`src/rtl/lbm_result_reader_if.sv`:
```
// -----------------------------------------------------------------------------
// lbm_result_reader_if
//   Bundles the signals between the result reader, the LBM core's result RAMs
//   and the downstream readout path (UART / JTAG bridge).
//
//   Signals:
//     start              core -> reader   run finished, begin readout
//     busy, done         reader -> core   readout status / completion pulse
//     mem_rd_en/addr     reader -> RAMs   synchronous read, 1-cycle latency
//     *_mem_data_out     RAMs -> reader   p / ux / uy words
//     out_data/sel/last  reader -> host   stream payload, tag, end of frame
//     out_valid/ready    stream handshake
//     dbg_state          reader FSM state, for observation only
//
//   Handshake: a word transfers on every rising clock edge where out_valid and
//   out_ready are both 1. Once out_valid rises it stays high, and out_data,
//   out_sel and out_last stay stable, until that transfer happens. out_ready
//   may change freely and never combinationally depends on out_valid.
//
//   Modports: master = the reader, slave = the environment around it.
// -----------------------------------------------------------------------------
interface lbm_result_reader_if #(
   parameter int DATA_WIDTH    = 32,
   parameter int ADDRESS_WIDTH = 8
);
   logic                     start;
   logic                     busy;
   logic                     done;
   logic                     mem_rd_en;
   logic [ADDRESS_WIDTH-1:0] mem_rd_addr;
   logic [DATA_WIDTH-1:0]    p_mem_data_out;
   logic [DATA_WIDTH-1:0]    ux_mem_data_out;
   logic [DATA_WIDTH-1:0]    uy_mem_data_out;
   logic [DATA_WIDTH-1:0]    out_data;
   logic [1:0]               out_sel;
   logic                     out_valid;
   logic                     out_ready;
   logic                     out_last;
   logic [2:0]               dbg_state;

   modport master (
      input  start, p_mem_data_out, ux_mem_data_out, uy_mem_data_out, out_ready,
      output busy, done, mem_rd_en, mem_rd_addr,
             out_data, out_sel, out_valid, out_last, dbg_state
   );

   modport slave (
      output start, p_mem_data_out, ux_mem_data_out, uy_mem_data_out, out_ready,
      input  busy, done, mem_rd_en, mem_rd_addr,
             out_data, out_sel, out_valid, out_last, dbg_state
   );
endinterface

```
`src/rtl/lbm_result_reader.sv`:
```
// -----------------------------------------------------------------------------
// lbm_result_reader
//   After an LBM run completes, walks every grid cell in address order, reads
//   density (p), x-velocity (ux) and y-velocity (uy) from the result RAMs and
//   streams the three words per cell (tag 0, 1, 2) on a valid/ready stream.
//   Words are passed bit-exact; the signed 8.24 format is never interpreted.
//
//   Ports:
//     CLOCK_50  system clock
//     RESET     asynchronous, active-high reset; aborts any frame in progress
//     bus       lbm_result_reader_if.master (start/busy/done, RAM read port,
//               output stream, dbg_state)
//
//   Optional feature (macro LBM_READER_CHECKSUM_EN):
//     When defined, every accepted word is summed modulo 2^DATA_WIDTH and an
//     extra word with tag 3 carrying that sum closes the frame; out_last then
//     marks the checksum word instead of the final uy word.
//
//   Per cell with out_ready held high: READ, CAPTURE, EMIT_P, EMIT_UX, EMIT_UY
//   = 5 cycles. All outputs are registered and updated on state transitions.
// -----------------------------------------------------------------------------
module lbm_result_reader #(
   parameter int GRID_DIM      = 256,
   parameter int DATA_WIDTH    = 32,
   parameter int ADDRESS_WIDTH = $clog2(GRID_DIM)
) (
   input  logic               CLOCK_50,
   input  logic               RESET,
   lbm_result_reader_if.master bus
);

   typedef enum logic [2:0] {
      S_IDLE    = 3'd0,
      S_READ    = 3'd1,
      S_CAPTURE = 3'd2,
      S_EMIT_P  = 3'd3,
      S_EMIT_UX = 3'd4,
      S_EMIT_UY = 3'd5,
      S_DONE    = 3'd6
`ifdef LBM_READER_CHECKSUM_EN
      ,
      S_CSUM    = 3'd7
`endif
   } state_t;

   // Explicit compare value so non-power-of-two grids never rely on wrap.
   localparam logic [ADDRESS_WIDTH-1:0] LAST_ADDR = ADDRESS_WIDTH'(GRID_DIM - 1);

   state_t                   state;
   logic [ADDRESS_WIDTH-1:0] counter;
   logic [DATA_WIDTH-1:0]    ux_reg;
   logic [DATA_WIDTH-1:0]    uy_reg;
   logic                     busy_r;
   logic                     done_r;
   logic                     rd_en_r;
   logic [ADDRESS_WIDTH-1:0] rd_addr_r;
   logic [DATA_WIDTH-1:0]    out_data_r;
   logic [1:0]               out_sel_r;
   logic                     out_valid_r;
   logic                     out_last_r;
`ifdef LBM_READER_CHECKSUM_EN
   logic [DATA_WIDTH-1:0]    csum;
`endif

   always_ff @(posedge CLOCK_50 or posedge RESET) begin
      if (RESET) begin
         state       <= S_IDLE;
         counter     <= '0;
         ux_reg      <= '0;
         uy_reg      <= '0;
         busy_r      <= 1'b0;
         done_r      <= 1'b0;
         rd_en_r     <= 1'b0;
         rd_addr_r   <= '0;
         out_data_r  <= '0;
         out_sel_r   <= 2'd0;
         out_valid_r <= 1'b0;
         out_last_r  <= 1'b0;
`ifdef LBM_READER_CHECKSUM_EN
         csum        <= '0;
`endif
      end else begin
         // Single-cycle strobes; re-asserted below only where needed.
         done_r  <= 1'b0;
         rd_en_r <= 1'b0;
         case (state)
            S_IDLE: begin
               if (bus.start) begin
                  state     <= S_READ;
                  counter   <= '0;
                  busy_r    <= 1'b1;
                  rd_en_r   <= 1'b1;
                  rd_addr_r <= '0;
`ifdef LBM_READER_CHECKSUM_EN
                  csum      <= '0;
`endif
               end
            end

            S_READ: begin
               state <= S_CAPTURE;
            end

            S_CAPTURE: begin
               // RAM data is valid now; p goes straight into the output
               // register, ux/uy wait in their capture registers.
               ux_reg      <= bus.ux_mem_data_out;
               uy_reg      <= bus.uy_mem_data_out;
               out_data_r  <= bus.p_mem_data_out;
               out_sel_r   <= 2'd0;
               out_valid_r <= 1'b1;
               out_last_r  <= 1'b0;
               state       <= S_EMIT_P;
            end

            S_EMIT_P: begin
               if (bus.out_ready) begin
`ifdef LBM_READER_CHECKSUM_EN
                  csum <= csum + out_data_r;
`endif
                  out_data_r <= ux_reg;
                  out_sel_r  <= 2'd1;
                  state      <= S_EMIT_UX;
               end
            end

            S_EMIT_UX: begin
               if (bus.out_ready) begin
`ifdef LBM_READER_CHECKSUM_EN
                  csum       <= csum + out_data_r;
                  out_last_r <= 1'b0;
`else
                  out_last_r <= (counter == LAST_ADDR);
`endif
                  out_data_r <= uy_reg;
                  out_sel_r  <= 2'd2;
                  state      <= S_EMIT_UY;
               end
            end

            S_EMIT_UY: begin
               if (bus.out_ready) begin
                  if (counter == LAST_ADDR) begin
`ifdef LBM_READER_CHECKSUM_EN
                     // Sum includes the uy word being accepted on this edge.
                     out_data_r <= csum + out_data_r;
                     out_sel_r  <= 2'd3;
                     out_last_r <= 1'b1;
                     state      <= S_CSUM;
`else
                     out_valid_r <= 1'b0;
                     out_data_r  <= '0;
                     out_sel_r   <= 2'd0;
                     out_last_r  <= 1'b0;
                     done_r      <= 1'b1;
                     state       <= S_DONE;
`endif
                  end else begin
`ifdef LBM_READER_CHECKSUM_EN
                     csum <= csum + out_data_r;
`endif
                     counter     <= counter + 1'b1;
                     rd_addr_r   <= counter + 1'b1;
                     rd_en_r     <= 1'b1;
                     out_valid_r <= 1'b0;
                     out_data_r  <= '0;
                     out_sel_r   <= 2'd0;
                     out_last_r  <= 1'b0;
                     state       <= S_READ;
                  end
               end
            end

`ifdef LBM_READER_CHECKSUM_EN
            S_CSUM: begin
               if (bus.out_ready) begin
                  out_valid_r <= 1'b0;
                  out_data_r  <= '0;
                  out_sel_r   <= 2'd0;
                  out_last_r  <= 1'b0;
                  done_r      <= 1'b1;
                  state       <= S_DONE;
               end
            end
`endif

            S_DONE: begin
               // start is deliberately not looked at here.
               busy_r    <= 1'b0;
               rd_addr_r <= '0;
               state     <= S_IDLE;
            end

            default: begin
               state <= S_IDLE;
            end
         endcase
      end
   end

   assign bus.busy        = busy_r;
   assign bus.done        = done_r;
   assign bus.mem_rd_en   = rd_en_r;
   assign bus.mem_rd_addr = rd_addr_r;
   assign bus.out_data    = out_data_r;
   assign bus.out_sel     = out_sel_r;
   assign bus.out_valid   = out_valid_r;
   assign bus.out_last    = out_last_r;
   assign bus.dbg_state   = state;

endmodule

```
`src/flat_wrapper.sv`:
```
// flat-port wrapper written by rule: the top's interface ports become plain ports
module lbm_result_reader_flat 
#(
   parameter int GRID_DIM      = 256,
   parameter int DATA_WIDTH    = 32,
   parameter int ADDRESS_WIDTH = $clog2(GRID_DIM)
)
  (CLOCK_50, RESET, bus_start, bus_p_mem_data_out, bus_ux_mem_data_out, bus_uy_mem_data_out, bus_out_ready, bus_busy, bus_done, bus_mem_rd_en, bus_mem_rd_addr, bus_out_data, bus_out_sel, bus_out_valid, bus_out_last, bus_dbg_state);
  lbm_result_reader_if #(.DATA_WIDTH(DATA_WIDTH), .ADDRESS_WIDTH(ADDRESS_WIDTH)) bus_i ();
  input  logic CLOCK_50;
  input  logic RESET;
  input wire logic [$bits(bus_i.start)-1:0] bus_start;
  input wire logic [$bits(bus_i.p_mem_data_out)-1:0] bus_p_mem_data_out;
  input wire logic [$bits(bus_i.ux_mem_data_out)-1:0] bus_ux_mem_data_out;
  input wire logic [$bits(bus_i.uy_mem_data_out)-1:0] bus_uy_mem_data_out;
  input wire logic [$bits(bus_i.out_ready)-1:0] bus_out_ready;
  output wire logic [$bits(bus_i.busy)-1:0] bus_busy;
  output wire logic [$bits(bus_i.done)-1:0] bus_done;
  output wire logic [$bits(bus_i.mem_rd_en)-1:0] bus_mem_rd_en;
  output wire logic [$bits(bus_i.mem_rd_addr)-1:0] bus_mem_rd_addr;
  output wire logic [$bits(bus_i.out_data)-1:0] bus_out_data;
  output wire logic [$bits(bus_i.out_sel)-1:0] bus_out_sel;
  output wire logic [$bits(bus_i.out_valid)-1:0] bus_out_valid;
  output wire logic [$bits(bus_i.out_last)-1:0] bus_out_last;
  output wire logic [$bits(bus_i.dbg_state)-1:0] bus_dbg_state;
  assign bus_i.start = bus_start;
  assign bus_i.p_mem_data_out = bus_p_mem_data_out;
  assign bus_i.ux_mem_data_out = bus_ux_mem_data_out;
  assign bus_i.uy_mem_data_out = bus_uy_mem_data_out;
  assign bus_i.out_ready = bus_out_ready;
  assign bus_busy = bus_i.busy;
  assign bus_done = bus_i.done;
  assign bus_mem_rd_en = bus_i.mem_rd_en;
  assign bus_mem_rd_addr = bus_i.mem_rd_addr;
  assign bus_out_data = bus_i.out_data;
  assign bus_out_sel = bus_i.out_sel;
  assign bus_out_valid = bus_i.out_valid;
  assign bus_out_last = bus_i.out_last;
  assign bus_dbg_state = bus_i.dbg_state;
  lbm_result_reader #(.GRID_DIM(GRID_DIM), .DATA_WIDTH(DATA_WIDTH), .ADDRESS_WIDTH(ADDRESS_WIDTH)) u_core (.CLOCK_50(CLOCK_50), .RESET(RESET), .bus(bus_i));
endmodule
```
`config.mk`:
```
export PLATFORM = ihp-sg13g2
export DESIGN_NAME = lbm_result_reader_flat
export DESIGN_NICKNAME = d
export VERILOG_FILES = /design/src/rtl/lbm_result_reader_if.sv /design/src/rtl/lbm_result_reader.sv /design/src/flat_wrapper.sv
export SDC_FILE = /design/constraint.sdc
export NUM_CORES = 1
export LEC_CHECK = 0
export ABC_AREA = 1
export BUFFER_PORTS_ARGS = -buffer_cell sg13g2_buf_4
export CORE_UTILIZATION = 25
export DETAILED_ROUTE_END_ITERATION = 8
export HOLD_SLACK_MARGIN = 0.05
export PLACE_DENSITY = 0.48
export SYNTH_ARGS = -nofsm -noshare
export SYNTH_HDL_FRONTEND = slang
export SYNTH_SLANG_ARGS = --single-unit
```
`constraint.sdc`:
```
create_clock -name CLOCK_50 -period 6.5 [get_ports CLOCK_50]
set_clock_uncertainty 0.2 [all_clocks]
set_input_delay 0.65 -clock CLOCK_50 [delete_from_list [all_inputs] [get_ports CLOCK_50]]
set_output_delay 0.65 -clock CLOCK_50 [all_outputs]
set_load 0.01 [all_outputs]
```
; After elaboration in Yosys (flattened, before gate mapping)
; Index checks and enable logic that the tools add are counted.
[word_totals]
reg_bits = 122
latch_bits = 0
ram_bits = 0
rom_bits = 0
in_bits = 100
output_inout_bits = 50
mem_count = 0
[classes]
addsub = 1
mul = 0
div = 0
magnitude_cmp = 0
eq_ne = 12
shift = 0
n_mux = 32
bitwise_logic = 0
reduce_logical = 14
[op_table]
columns = op, count
row1 = $pmux 32 s4, 1
row2 = $mux 32, 3
row3 = $mux 8, 3
row4 = $pmux 8 s3, 1
row5 = $pmux 3 s6, 1
row6 = $pmux 8 s2, 1
row7 = $reduce_and 4->1, 4
row8 = $mux 3, 5
row9 = $ne 2x2->1 const B, 5
row10 = $eq 3x3->1 const B, 3
row11 = $mux 1, 9
row12 = $add 8x1->8 const B, 1
row13 = $eq 8x8->1 const B, 1
row14 = $pmux 2 s4, 1
row15 = $eq 3x2->1 const B, 2
row16 = $mux 2, 3
row17 = $pmux 1 s2, 3
row18 = $reduce_bool 2->1, 3
row19 = $reduce_bool 3->1, 2
row20 = $reduce_and 2->1, 2
row21 = $reduce_bool 4->1, 1
row22 = $eq 3x1->1 const B, 1
row23 = $logic_not 3->1, 1
row24 = $pmux 1 s3, 1
row25 = $reduce_and 3->1, 1

; Longest topological paths before layout
; Gate-level depths: netlist (run 1).
[depth]
depth_word = 4
depth_mapped = 10
ltp_nobuf = 9

; Worst setup path before layout (run 1)
; Ideal clock, no wire load.
[synth_timing]
kind = input to register
from = input bus_out_ready
to = register u_core.out_data_r[13], in the netlist u_core.bus.out_data[13]
setup_ps = 117
arrival_time_ps = 1258
required_time_ps = 6183
path_slack_ps = 4925
path_stages = 7
path_buffers = 1
path_cell_list = inv_1 -> nor2_1 -> nor2_1 -> nand2_1 -> inv_2 -> buf_1 -> a21o_1
[synth_via]
elab_chain_len = 2
elab_cells_between_ends = 4
[synth_lines]
columns = element, line_no
row1 = "start, declared", flat_wrapper.sv:16  ; input wire logic [$bits(bus_i.out_ready)-1:0] bus_out_ready;
row2 = $ne 2x2->1 (no line), -
row3 = $reduce_and 4->1 (no line) (*), -
row4 = "end signal, assigned", lbm_result_reader.sv:109  ; out_data_r <= bus.p_mem_data_out;
row5 = "end signal, assigned", lbm_result_reader.sv:121  ; out_data_r <= ux_reg;
row6 = "end signal, assigned", lbm_result_reader.sv:135  ; out_data_r <= uy_reg;
row7 = "end, declared", lbm_result_reader.sv:57  ; logic [DATA_WIDTH-1:0] out_data_r;
; Every way passes the cells marked *; elsewhere a longest branch is shown, timed or not.
; A chain may end at the register's enable or synchronous reset.

; Worst setup path in the final report (run 1)
[layout_timing]
from = register u_core.state[2], in the netlist u_core.bus.dbg_state[2]
to = register u_core.out_data_r[16], in the netlist u_core.bus.out_data[16]
[layout_via]
elab_chain_len = 3
elab_cells_between_ends = 10
[layout_lines]
columns = element, line_no
row1 = "start, declared", lbm_result_reader.sv:49  ; state_t state;
row2 = "start signal, assigned", lbm_result_reader.sv:67  ; state <= S_IDLE;
row3 = "start signal, assigned", lbm_result_reader.sv:89  ; state <= S_READ;
row4 = "start signal, assigned", lbm_result_reader.sv:101  ; state <= S_CAPTURE;
row5 = $eq 3x2->1 or $eq 3x3->1 (tied branches), lbm_result_reader.sv:86  ; case (state)
row6 = $reduce_bool 4->1 (no line) or $ne 2x2->1 (tied branches), -
row7 = $reduce_and 4->1 (no line), -
; Parallel ways exist; a longest one is shown, timed or not.

==> impl_metrics.csv, run 1 <==
group,metric,value,unit
final_layout,num-nets-final,791,
cts,h-tree-depth,5,
placed_design,pre_cts_ws,4.14,ns
yosys,syn_area_per_cell,20.7,µm²
routing,drt_first_pass_iters,4,
hold_path,whs_path_depth,2,
setup_path,r2r_cells,12,
global_routing,grt_pass1_wl,34.7,mm
pwr,vdd_drop_max,2.43,mV
routing,wl_metal4,150,µm
cts,root_buffer,"buf_8",
setup_path,cp_max_fo,8,
final_layout,drive_gt1_share,31.4,%
die,die_w,232,µm
setup_path,r2r-start,"u_core.bus.dbg_state[2]",
global_routing,antenna_found_initial,0,
placed_design,dpl.hpwl,18.0,mm
job,maxCapViolations,0,
setup_path,cp.required,6.55,ns
routing,drc,0,
global_routing,grt-ovfl-total,0,
sta,tightest_slew,0.479,ns
global_routing,grt_max_degree,17,
setup_path,slowest_stage,"dfrbpq_1",
global_routing,grt_util_all_layers,5.72,%
yosys,syn_inst,468,
setup_path,path_common_cell,"buf_1",
setup_path,arrival,2.16,ns
final_layout,instances_no_fill,695,
setup_path,reg2reg_setup_slack,4.39,ns
sta,rsz0062_at_grt,"no",
die,die-height,232,µm
final_layout,num_antenna_cells,0,
die,start_util,25.6,%
placed_design,numPortBuffers,149,
cts,ctsHoldBuffers,0,
die,io_pins,150,
sta,finalSetupViolCount,0,
die,n_tap_cell,0,
cts,cts_setup_buffers,0,
setup_path,path_buf_inv,7,
setup_path,cp-start-kind,"register",
routing,via_count,4129,
global_routing,grt_pass1_vias,4702,
sta,maxSlewViolCount,0,
hold_path,min_to,"u_core.bus.mem_rd_addr[4]",
cts,cts_resized,0,
routing,viasPerCell,5.94,
sta,fin_tns_setup,0,ns
setup_path,crit_path_max_incr_delay,0.23,ns
cts,ctsLongestPathBuffers,3,
hold_path,hold_path.class,"reg -> reg",
routing,first_iter_violations,230,
routing,routed-wl-metal3,10.4,mm
cts,tritoncts,"done",
die,row_count,51,
status,status,"complete, but fails checks",
yosys,synth_seq_cells,122,
placed_design,dp.cells,640,
setup_path,path_delay_family,"buffers and inverters",
routing,ant_nets,0,
status,violations,"fanout limit",
die,fp.dieArea,53800,µm²
cts,clk_pin_slew,0.03,ns
sta,max_clock_freq,474,MHz
final_layout,area_delta_synth_final,39.4,%
yosys,syn_nets,568,
routing,totalWireLength,22.9,mm
sta,fin_crit,2.11,ns
sta,hold_viol,0,
cts,cts_buffers,49,
pwr,p_leak,1630,nW
yosys,synth_area,9690,µm²
pwr,powerDensity,256,nW/µm²
cts,clkLatencyLatePin,0.37,ns
yosys,synth_seq_area_share,61.7,%
yosys,yosys_warnings,1,
placed_design,gp_congestion,0.512,
sta,setup_slack,4.39,ns
sta,period_share,32.5,%
setup_path,crit_chain,"inv_1 > nand2_1 > inv_1 > nor2_1 > nand2_1 > inv_2 > buf_1 > buf_1 > buf_1 > buf_1 > a21oi_1 > a21o_1",
setup_path,crit_start,"u_core.bus.dbg_state[2]",
cts,cts.sinks,122,
setup_path,critPathKind,"reg -> reg",
setup_path,r2r_end,"u_core.bus.out_data[16]",
sta,relSlewSlack,80.9,%
final_layout,nFillCells,2380,
yosys,ys_types,25,
sta,drv_fanout,1,
die,core,37800,µm²
setup_path,crit_path_end_kind,"register",
routing,drt-metal2-wl,12.4,mm
routing,wl_per_cell,33.0,µm
hold_path,hold_start,"u_core.bus.mem_rd_addr[4]",
==> cell type report <==
type	count	area, µm²	share of cell area [%]
clock buffer	49	1500	11.1
clock inverter	6	32.7	0.242
inverter	26	154	1.14
multi-input combinational	293	3310	24.5
sequential	122	5980	44.2
timing repair buffer	199	2530	18.7
==> worst register-to-register path, stage by stage, from the launching register on <==
cell      delay, ns
dfrbpq_1       0.23
inv_1          0.09
nand2_1        0.16
inv_1          0.09
nor2_1         0.10
nand2_1        0.13
inv_2          0.11
buf_1          0.19
buf_1          0.18
buf_1          0.15
buf_1          0.17
a21oi_1        0.06
a21o_1         0.11
==> how the worst max path moves through the flow <==
stage | endpoint | slack [ns] | cells after the start
global route | u_core.bus.out_data[16] | 4.16 | 12
floorplan | u_core.bus.busy | 3.35 | 1
CTS | u_core.bus.out_data[16] | 4.34 | 12
global placement | u_core.bus.out_data[1] | 4.20 | 7
finish | u_core.bus.out_data[16] | 4.39 | 12
detailed placement | u_core.uy_reg[22] | 4.14 | 7
==> where the power goes <==
group / internal, W / switching, W
sequential: 0.00148 / 0.000119
combinational: 0.000441 / 0.000400
clock: 0.000731 / 0.000294
total: 0.00265 / 0.000813
==> cells in the mapped netlist <==
cell      count  area (µm²)
a221oi_1     12         174
and2_1        1        9.07
nor3_1        8        72.6
nand4_1       6        65.3
nand2_1      70         508
buf_8         2        47.2
a22oi_1      29         315
inv_4         1        10.9
mux2_1       64        1160
buf_4         1        14.5
nand3_1       5        45.4
dfrbpq_1    122        5980
nor2b_1      10        90.7
buf_1        21         152
buf_2         3        27.2
a21o_1       20         254
o21ai_1      14         127
inv_1        21         114
nand2_2      12         131
inv_2         4        29.0
nor2_2        1        10.9
nor3_2        1        16.3
a21oi_1      21         191
nor2_1       18         131
nor2b_2       1        12.7
==> per-stage QoR <==
step | total power [W] | util (%) | hold WS, ns | cell area [µm²]
2_1_floorplan | 0.00212 | - | 0.0755 | 9690
3_3_place_gp | 0.00244 | 31.6 | 0.0783 | 12000
6_report | 0.00346 | 35.7 | 0.0862 | 13500
3_5_place_dp | 0.00246 | 31.6 | 0.0827 | 12000
4_1_cts | 0.00350 | 35.7 | 0.0906 | 13500
5_1_grt | 0.00364 | 35.7 | 0.105 | 13500
==> cell families (layout without fill, tap and decap cells) <==
family / after synthesis / after routing / synth area share [%]
compound gates: 96 / 96 / 10.9
buf+inv: 53 / 280 / 4.08
flops: 122 / 122 / 61.7
mux: 64 / 64 / 12.0
simple gates: 133 / 133 / 11.3
==> routing by layer <==
layer   vias up  global-route usage [%]  part of all wire, %
Metal2     1914                    14.3                   54
Metal3       32                    9.13                   45
Metal1     2183                       -                    -
Metal4        0                       0                 0.65
Metal5        -                       0                    0
==> cells in the final DEF (no fill, tap or decap) <==
| cell | n |
|---|---|
| a221oi_1 | 12 |
| buf_4 | 149 |
| inv_1 | 27 |
| nor3_1 | 8 |
| inv_4 | 1 |
| dfrbpq_1 | 122 |
| nand2_1 | 70 |
| mux2_1 | 64 |
| nand2_2 | 12 |
| nor2b_2 | 1 |
| buf_1 | 50 |
| a21o_1 | 20 |
| buf_8 | 33 |
| nor2_1 | 18 |
| nor2_2 | 1 |
| nand4_1 | 6 |
| nor3_2 | 1 |
| nor2b_1 | 10 |
| a22oi_1 | 29 |
| a21oi_1 | 21 |
| o21ai_1 | 14 |
| inv_2 | 4 |
| and2_1 | 1 |
| buf_16 | 16 |
| nand3_1 | 5 |
Power figures use the tool's default switching activity.
==> inputs of run 2 (changes only) <==
Settings changed: PLACE_DENSITY 0.48 to 0.49.
Clock period 6.5 ns to 1.9 ns, I/O delays scaled along.
==> impl_metrics.csv, run 2 (synthesized netlist as in run 1, its figures left out) <==
group,metric,value,unit
status,status,"complete, but fails checks",
status,violations,"fanout limit",
setup_path,cp.required,1.95,ns
die,n_tap_cell,0,
pwr,p_leak,1560,nW
pwr,powerDensity,794,nW/µm²
cts,cts_setup_buffers,0,
hold_path,hold_path.class,"reg -> reg",
setup_path,critPathKind,"reg -> reg",
setup_path,r2r_end,"u_core.bus.mem_rd_addr[5]",
placed_design,numPortBuffers,149,
sta,maxSlewViolCount,0,
final_layout,instances_no_fill,804,
sta,relSlewSlack,79.6,%
global_routing,grt_pass1_wl,37.2,mm
routing,first_iter_violations,157,
routing,totalWireLength,24.2,mm
sta,period_share,85.8,%
global_routing,grt_max_degree,17,
setup_path,reg2reg_setup_slack,0.27,ns
routing,ant_nets,0,
placed_design,dpl.hpwl,18.6,mm
routing,drt-metal2-wl,13.3,mm
cts,cts_buffers,49,
die,die_w,232,µm
global_routing,grt-ovfl-total,0,
job,maxCapViolations,0,
die,die-height,232,µm
setup_path,r2r-start,"u_core.bus.dbg_state[1]",
cts,cts.sinks,122,
routing,routed-wl-metal3,10.8,mm
setup_path,r2r_cells,8,
global_routing,grt_util_all_layers,6.08,%
routing,via_count,4534,
final_layout,drive_gt1_share,28.4,%
sta,drv_fanout,1,
die,core,37800,µm²
routing,drt_first_pass_iters,4,
setup_path,crit_path_end_kind,"register",
global_routing,grt_pass1_vias,5108,
placed_design,gp_congestion,0.545,
setup_path,cp-start-kind,"register",
sta,max_clock_freq,613,MHz
die,io_pins,150,
cts,h-tree-depth,5,
cts,tritoncts,"done",
die,fp.dieArea,53800,µm²
sta,fin_tns_setup,0,ns
final_layout,nFillCells,2259,
final_layout,num-nets-final,900,
final_layout,mostFrequentLayoutCell,"buf_4",
die,start_util,25.6,%
cts,root_buffer,"buf_8",
setup_path,crit_start,"u_core.bus.dbg_state[1]",
global_routing,antenna_found_initial,0,
final_layout,final_cell_mix,"150 x buf_4, 122 x dfrbpq_1, 99 x dlygate4sd3_1",
sta,hold_viol,0,
routing,wl_metal4,116,µm
placed_design,dp.cells,650,
sta,fin_crit,1.63,ns
sta,whs,0.0880,ns
die,row_count,51,
sta,tightest_slew,0.511,ns
final_layout,num_antenna_cells,0,
setup_path,endpoint,"u_core.bus.mem_rd_addr[5]",
pwr,vdd_drop_max,9.75,mV
cts,clkLatencyLatePin,0.37,ns
setup_path,cp_max_fo,8,
cts,clk_pin_slew,0.02,ns
final_layout,area_delta_synth_final,57.4,%
cts,ctsLongestPathBuffers,3,
sta,rsz0062_at_grt,"no",
sta,finalSetupViolCount,0,
routing,viasPerCell,5.64,
setup_path,arrival,1.68,ns
routing,wl_per_cell,30.1,µm
routing,drc,0,
==> run 2: changes by cell type in the layout (fill, tap and decap cells not counted), sizes merged <==
cell,previous run,this run
dlygate4sd3,0,99
buf,248,258
==> run 2: metrics by stage <==
step / utilization (%) / area, µm² / worst slack (ns) / total power [W]
6_report: 40.3 / 15300 / 0.270 / 0.0121
5_1_grt: 40.3 / 15300 / 0.147 / 0.0127
4_1_cts: 40.3 / 15300 / 0.243 / 0.0122
3_5_place_dp: 32.0 / 12100 / 0.258 / 0.00855
3_3_place_gp: 32.0 / 12100 / 0.340 / 0.00847
2_1_floorplan: - / 9690 / 0.232 / 0.00725
==> run 2: cell type report <==
class	count	area, µm²	area share (%)
multi-input combinational	293	3310	21.7
timing repair buffer	308	4270	28.0
clock inverter	6	32.7	0.214
sequential	122	5980	39.2
inverter	26	156	1.02
clock buffer	49	1500	9.86
==> run 2: routing by layer <==
layer / GRT usage [%] / vias to the layer above / part of all wire (%)
Metal1: - / 2407 / -
Metal2: 15.2 / 2093 / 55
Metal3: 9.71 / 34 / 45
Metal4: 0 / 0 / 0.48
Metal5: 0 / - / 0
==> run 2: how the worst min path moves through the flow <==
stage | endpoint | cells past startpoint | slack [ns] | start
after global routing | u_core.bus.mem_rd_addr[4] | 2 | 0.1 | u_core.bus.mem_rd_addr[4]
after global placement | u_core.bus.out_data[18] | 2 | 0.08 | u_core.bus.out_data[18]
final | u_core.bus.mem_rd_addr[4] | 2 | 0.09 | u_core.bus.mem_rd_addr[4]
after CTS | u_core.bus.mem_rd_addr[4] | 2 | 0.09 | u_core.bus.mem_rd_addr[4]
after detailed placement | u_core.bus.mem_rd_addr[4] | 2 | 0.08 | u_core.bus.mem_rd_addr[4]
after floorplan | u_core.counter[2] | 2 | 0.08 | u_core.counter[2]
==> run 2: critical path: stages (launching register included) <==
cell and delay, ns:
dfrbpq_1 0.21, inv_2 0.05, nand2_1 0.13, nor2_2 0.18, nor2_1 0.12, nand2_1 0.06, nand3_1 0.43, nand2_2 0.08
nand2_1 0.06
==> run 2: where the power goes <==
group / internal, W / switching [W]
registers: 0.00505 / 0.000396
clock network: 0.00250 / 0.000997
logic: 0.00169 / 0.00147
total: 0.00925 / 0.00286
==> run 2: repair_timing <==
item,CTS,global route
resized for setup,0,0
hold endpoints to repair,112,0
hold buffers,99,0
setup endpoints to repair,0,0
==> inputs of run 3 (changes only) <==
--- a/config.mk
+++ b/config.mk
@@ -16 +16,2 @@
 export SYNTH_SLANG_ARGS = --single-unit
+export TNS_END_PERCENT = 5
==> constraint.sdc (replaced) <==
create_clock -name CLOCK_50 -period 1.9 [get_ports CLOCK_50]
set_clock_uncertainty 0.2 [all_clocks]
set_input_delay 0.285 -clock CLOCK_50 [delete_from_list [all_inputs] [get_ports CLOCK_50]]
set_output_delay 0.285 -clock CLOCK_50 [all_outputs]
set_load 0.01 [all_outputs]
==> impl_metrics.csv, run 3 (synthesized netlist as in run 1, its figures left out) <==
group,metric,value,unit
setup_path,path_delay_family,"buffers and inverters",
setup_path,cp_max_fo,8,
setup_path,slowest_stage,"dfrbpq_1",
die,fp.dieArea,53800,µm²
pwr,powerDensity,793,nW/µm²
global_routing,antenna_found_initial,0,
sta,relSlewSlack,79.4,%
placed_design,numPortBuffers,149,
routing,drc,0,
final_layout,num-nets-final,900,
pwr,p_sw,0.00284,W
cts,cts_setup_buffers,0,
global_routing,grt_util_all_layers,6.09,%
routing,wl_per_cell,30.2,µm
pwr,power_frac_comb,25.9,%
cts,cts.sinks,122,
cts,clk_pin_slew,0.02,ns
routing,ant_nets,0,
routing,viasPerCell,5.65,
routing,drt_first_pass_iters,4,
final_layout,instances_no_fill,804,
cts,cts_buffers,49,
final_layout,nFillCells,2253,
die,n_tap_cell,0,
pwr,internal_power,0.00923,W
sta,fin_tns_setup,0,ns
die,start_util,25.6,%
setup_path,crit_path_end_kind,"register",
placed_design,dpl.hpwl,18.5,mm
sta,rsz0062_at_grt,"no",
sta,drv_fanout,1,
cts,ctsLongestPathBuffers,3,
cts,cts_resized,0,
status,status,"complete, but fails checks",
global_routing,grt_max_degree,17,
pwr,p_leak,1560,nW
sta,finalSetupViolCount,0,
pwr,p_total,0.0121,W
routing,via_count,4540,
die,die_w,232,µm
pwr,p_seq_share,45.2,%
routing,totalWireLength,24.3,mm
cts,tritoncts,"done",
setup_path,crit_chain,"inv_1 > nand2_1 > inv_1 > nor2_1 > nand2_1 > inv_2 > buf_2 > buf_1 > nand2_1 > o21ai_1",
die,io_pins,150,
hold_path,hold_path.class,"reg -> reg",
global_routing,grt_pass1_wl,36.9,mm
sta,fin_crit,1.65,ns
setup_path,critPathKind,"reg -> reg",
final_layout,num_antenna_cells,0,
sta,maxSlewViolCount,0,
cts,ctsHoldBuffers,98,
routing,first_iter_violations,210,
sta,max_clock_freq,606,MHz
pwr,clkPwrFrac,28.9,%
sta,tightest_slew,0.517,ns
final_layout,drive_gt1_share,28.2,%
cts,clkLatencyLatePin,0.38,ns
cts,root_buffer,"buf_8",
setup_path,path_common_cell,"nand2_1",
sta,hold_viol,0,
cts,h-tree-depth,5,
status,violations,"fanout limit",
final_layout,area_delta_synth_final,57.2,%
final_layout,fin_util,40.2,%
placed_design,dp.cells,651,
global_routing,grt-ovfl-total,0,
sta,period_share,86.9,%
setup_path,path_buf_inv,5,
job,maxCapViolations,0,
pwr,vdd_drop_max,8.77,mV
global_routing,grt_pass1_vias,5131,
die,die-height,232,µm
final_layout,final_cell_mix,"150 x buf_4, 122 x dfrbpq_1, 98 x dlygate4sd3_1",
setup_path,crit_path_max_incr_delay,0.23,ns
die,core,37800,µm²
setup_path,cp-start-kind,"register",
die,row_count,51,
pwr,switching_share,23.5,%
placed_design,gp_congestion,0.549,
final_layout,mostFrequentLayoutCell,"buf_4",
setup_path,cp.required,1.95,ns
setup_path,arrival,1.70,ns
[run 3: cell count changes in the layout (fill, tap and decap cells not counted)]
cell	delta
buf_1	+2
buf_8	-1
dlygate4sd3_1	-1
[run 3: final cells by class]
| type | count | area [µm²] | area share [%] |
|---|---|---|---|
| clock buffer | 49 | 1500 | 9.88 |
| multi-input combinational | 293 | 3310 | 21.8 |
| clock inverter | 6 | 32.7 | 0.215 |
| timing repair buffer | 308 | 4240 | 27.9 |
| inverter | 26 | 156 | 1.02 |
| sequential | 122 | 5980 | 39.3 |
[run 3: final timing paths]
check	from	end	slack, ns	depth (start not counted)
max	u_core.bus.dbg_state[2]	u_core.bus.out_data[20]	0.25	10
min	u_core.bus.mem_rd_addr[3]	u_core.bus.mem_rd_addr[3]	0.09	2
max reg2reg	u_core.bus.dbg_state[2]	u_core.bus.out_data[20]	0.25	10
min reg2reg	u_core.bus.mem_rd_addr[3]	u_core.bus.mem_rd_addr[3]	0.09	2
max in group asynchronous	RESET	u_core.ux_reg[12]	0.98	4
min in group asynchronous	RESET	u_core.ux_reg[23]	0.14	3
[run 3: power by group through the flow]
stage               clock (W)  combinational (W)  sequential [W]
floorplan                   0            0.00182         0.00543
global placement            0            0.00299         0.00548
detailed placement          0            0.00303         0.00549
CTS                   0.00355            0.00317         0.00547
global route          0.00370            0.00345         0.00556
finish                0.00349            0.00312         0.00546
[run 3: metrics by stage]
stage | cell area [µm²] | setup slack, ns | hold slack, ns
finish | 15200 | 0.249 | 0.0912
global route | 15200 | 0.0588 | 0.102
CTS | 15200 | 0.215 | 0.0922
detailed placement | 12100 | 0.223 | 0.0852
global placement | 12100 | 0.287 | 0.0812
floorplan | 9690 | 0.137 | 0.0755
[run 3: worst min-delay path, cell delays in order (launching register included)]
cell	delay, ns
dfrbpq_1	0.18
nand2_2	0.04
nand2_1	0.04
[run 3: routing by layer]
metal | wire length (µm) | GRT usage (%)
Metal5 | 0 | 0
Metal4 | 317 | 0
Metal3 | 11300 | 10.2
Metal2 | 12600 | 14.5
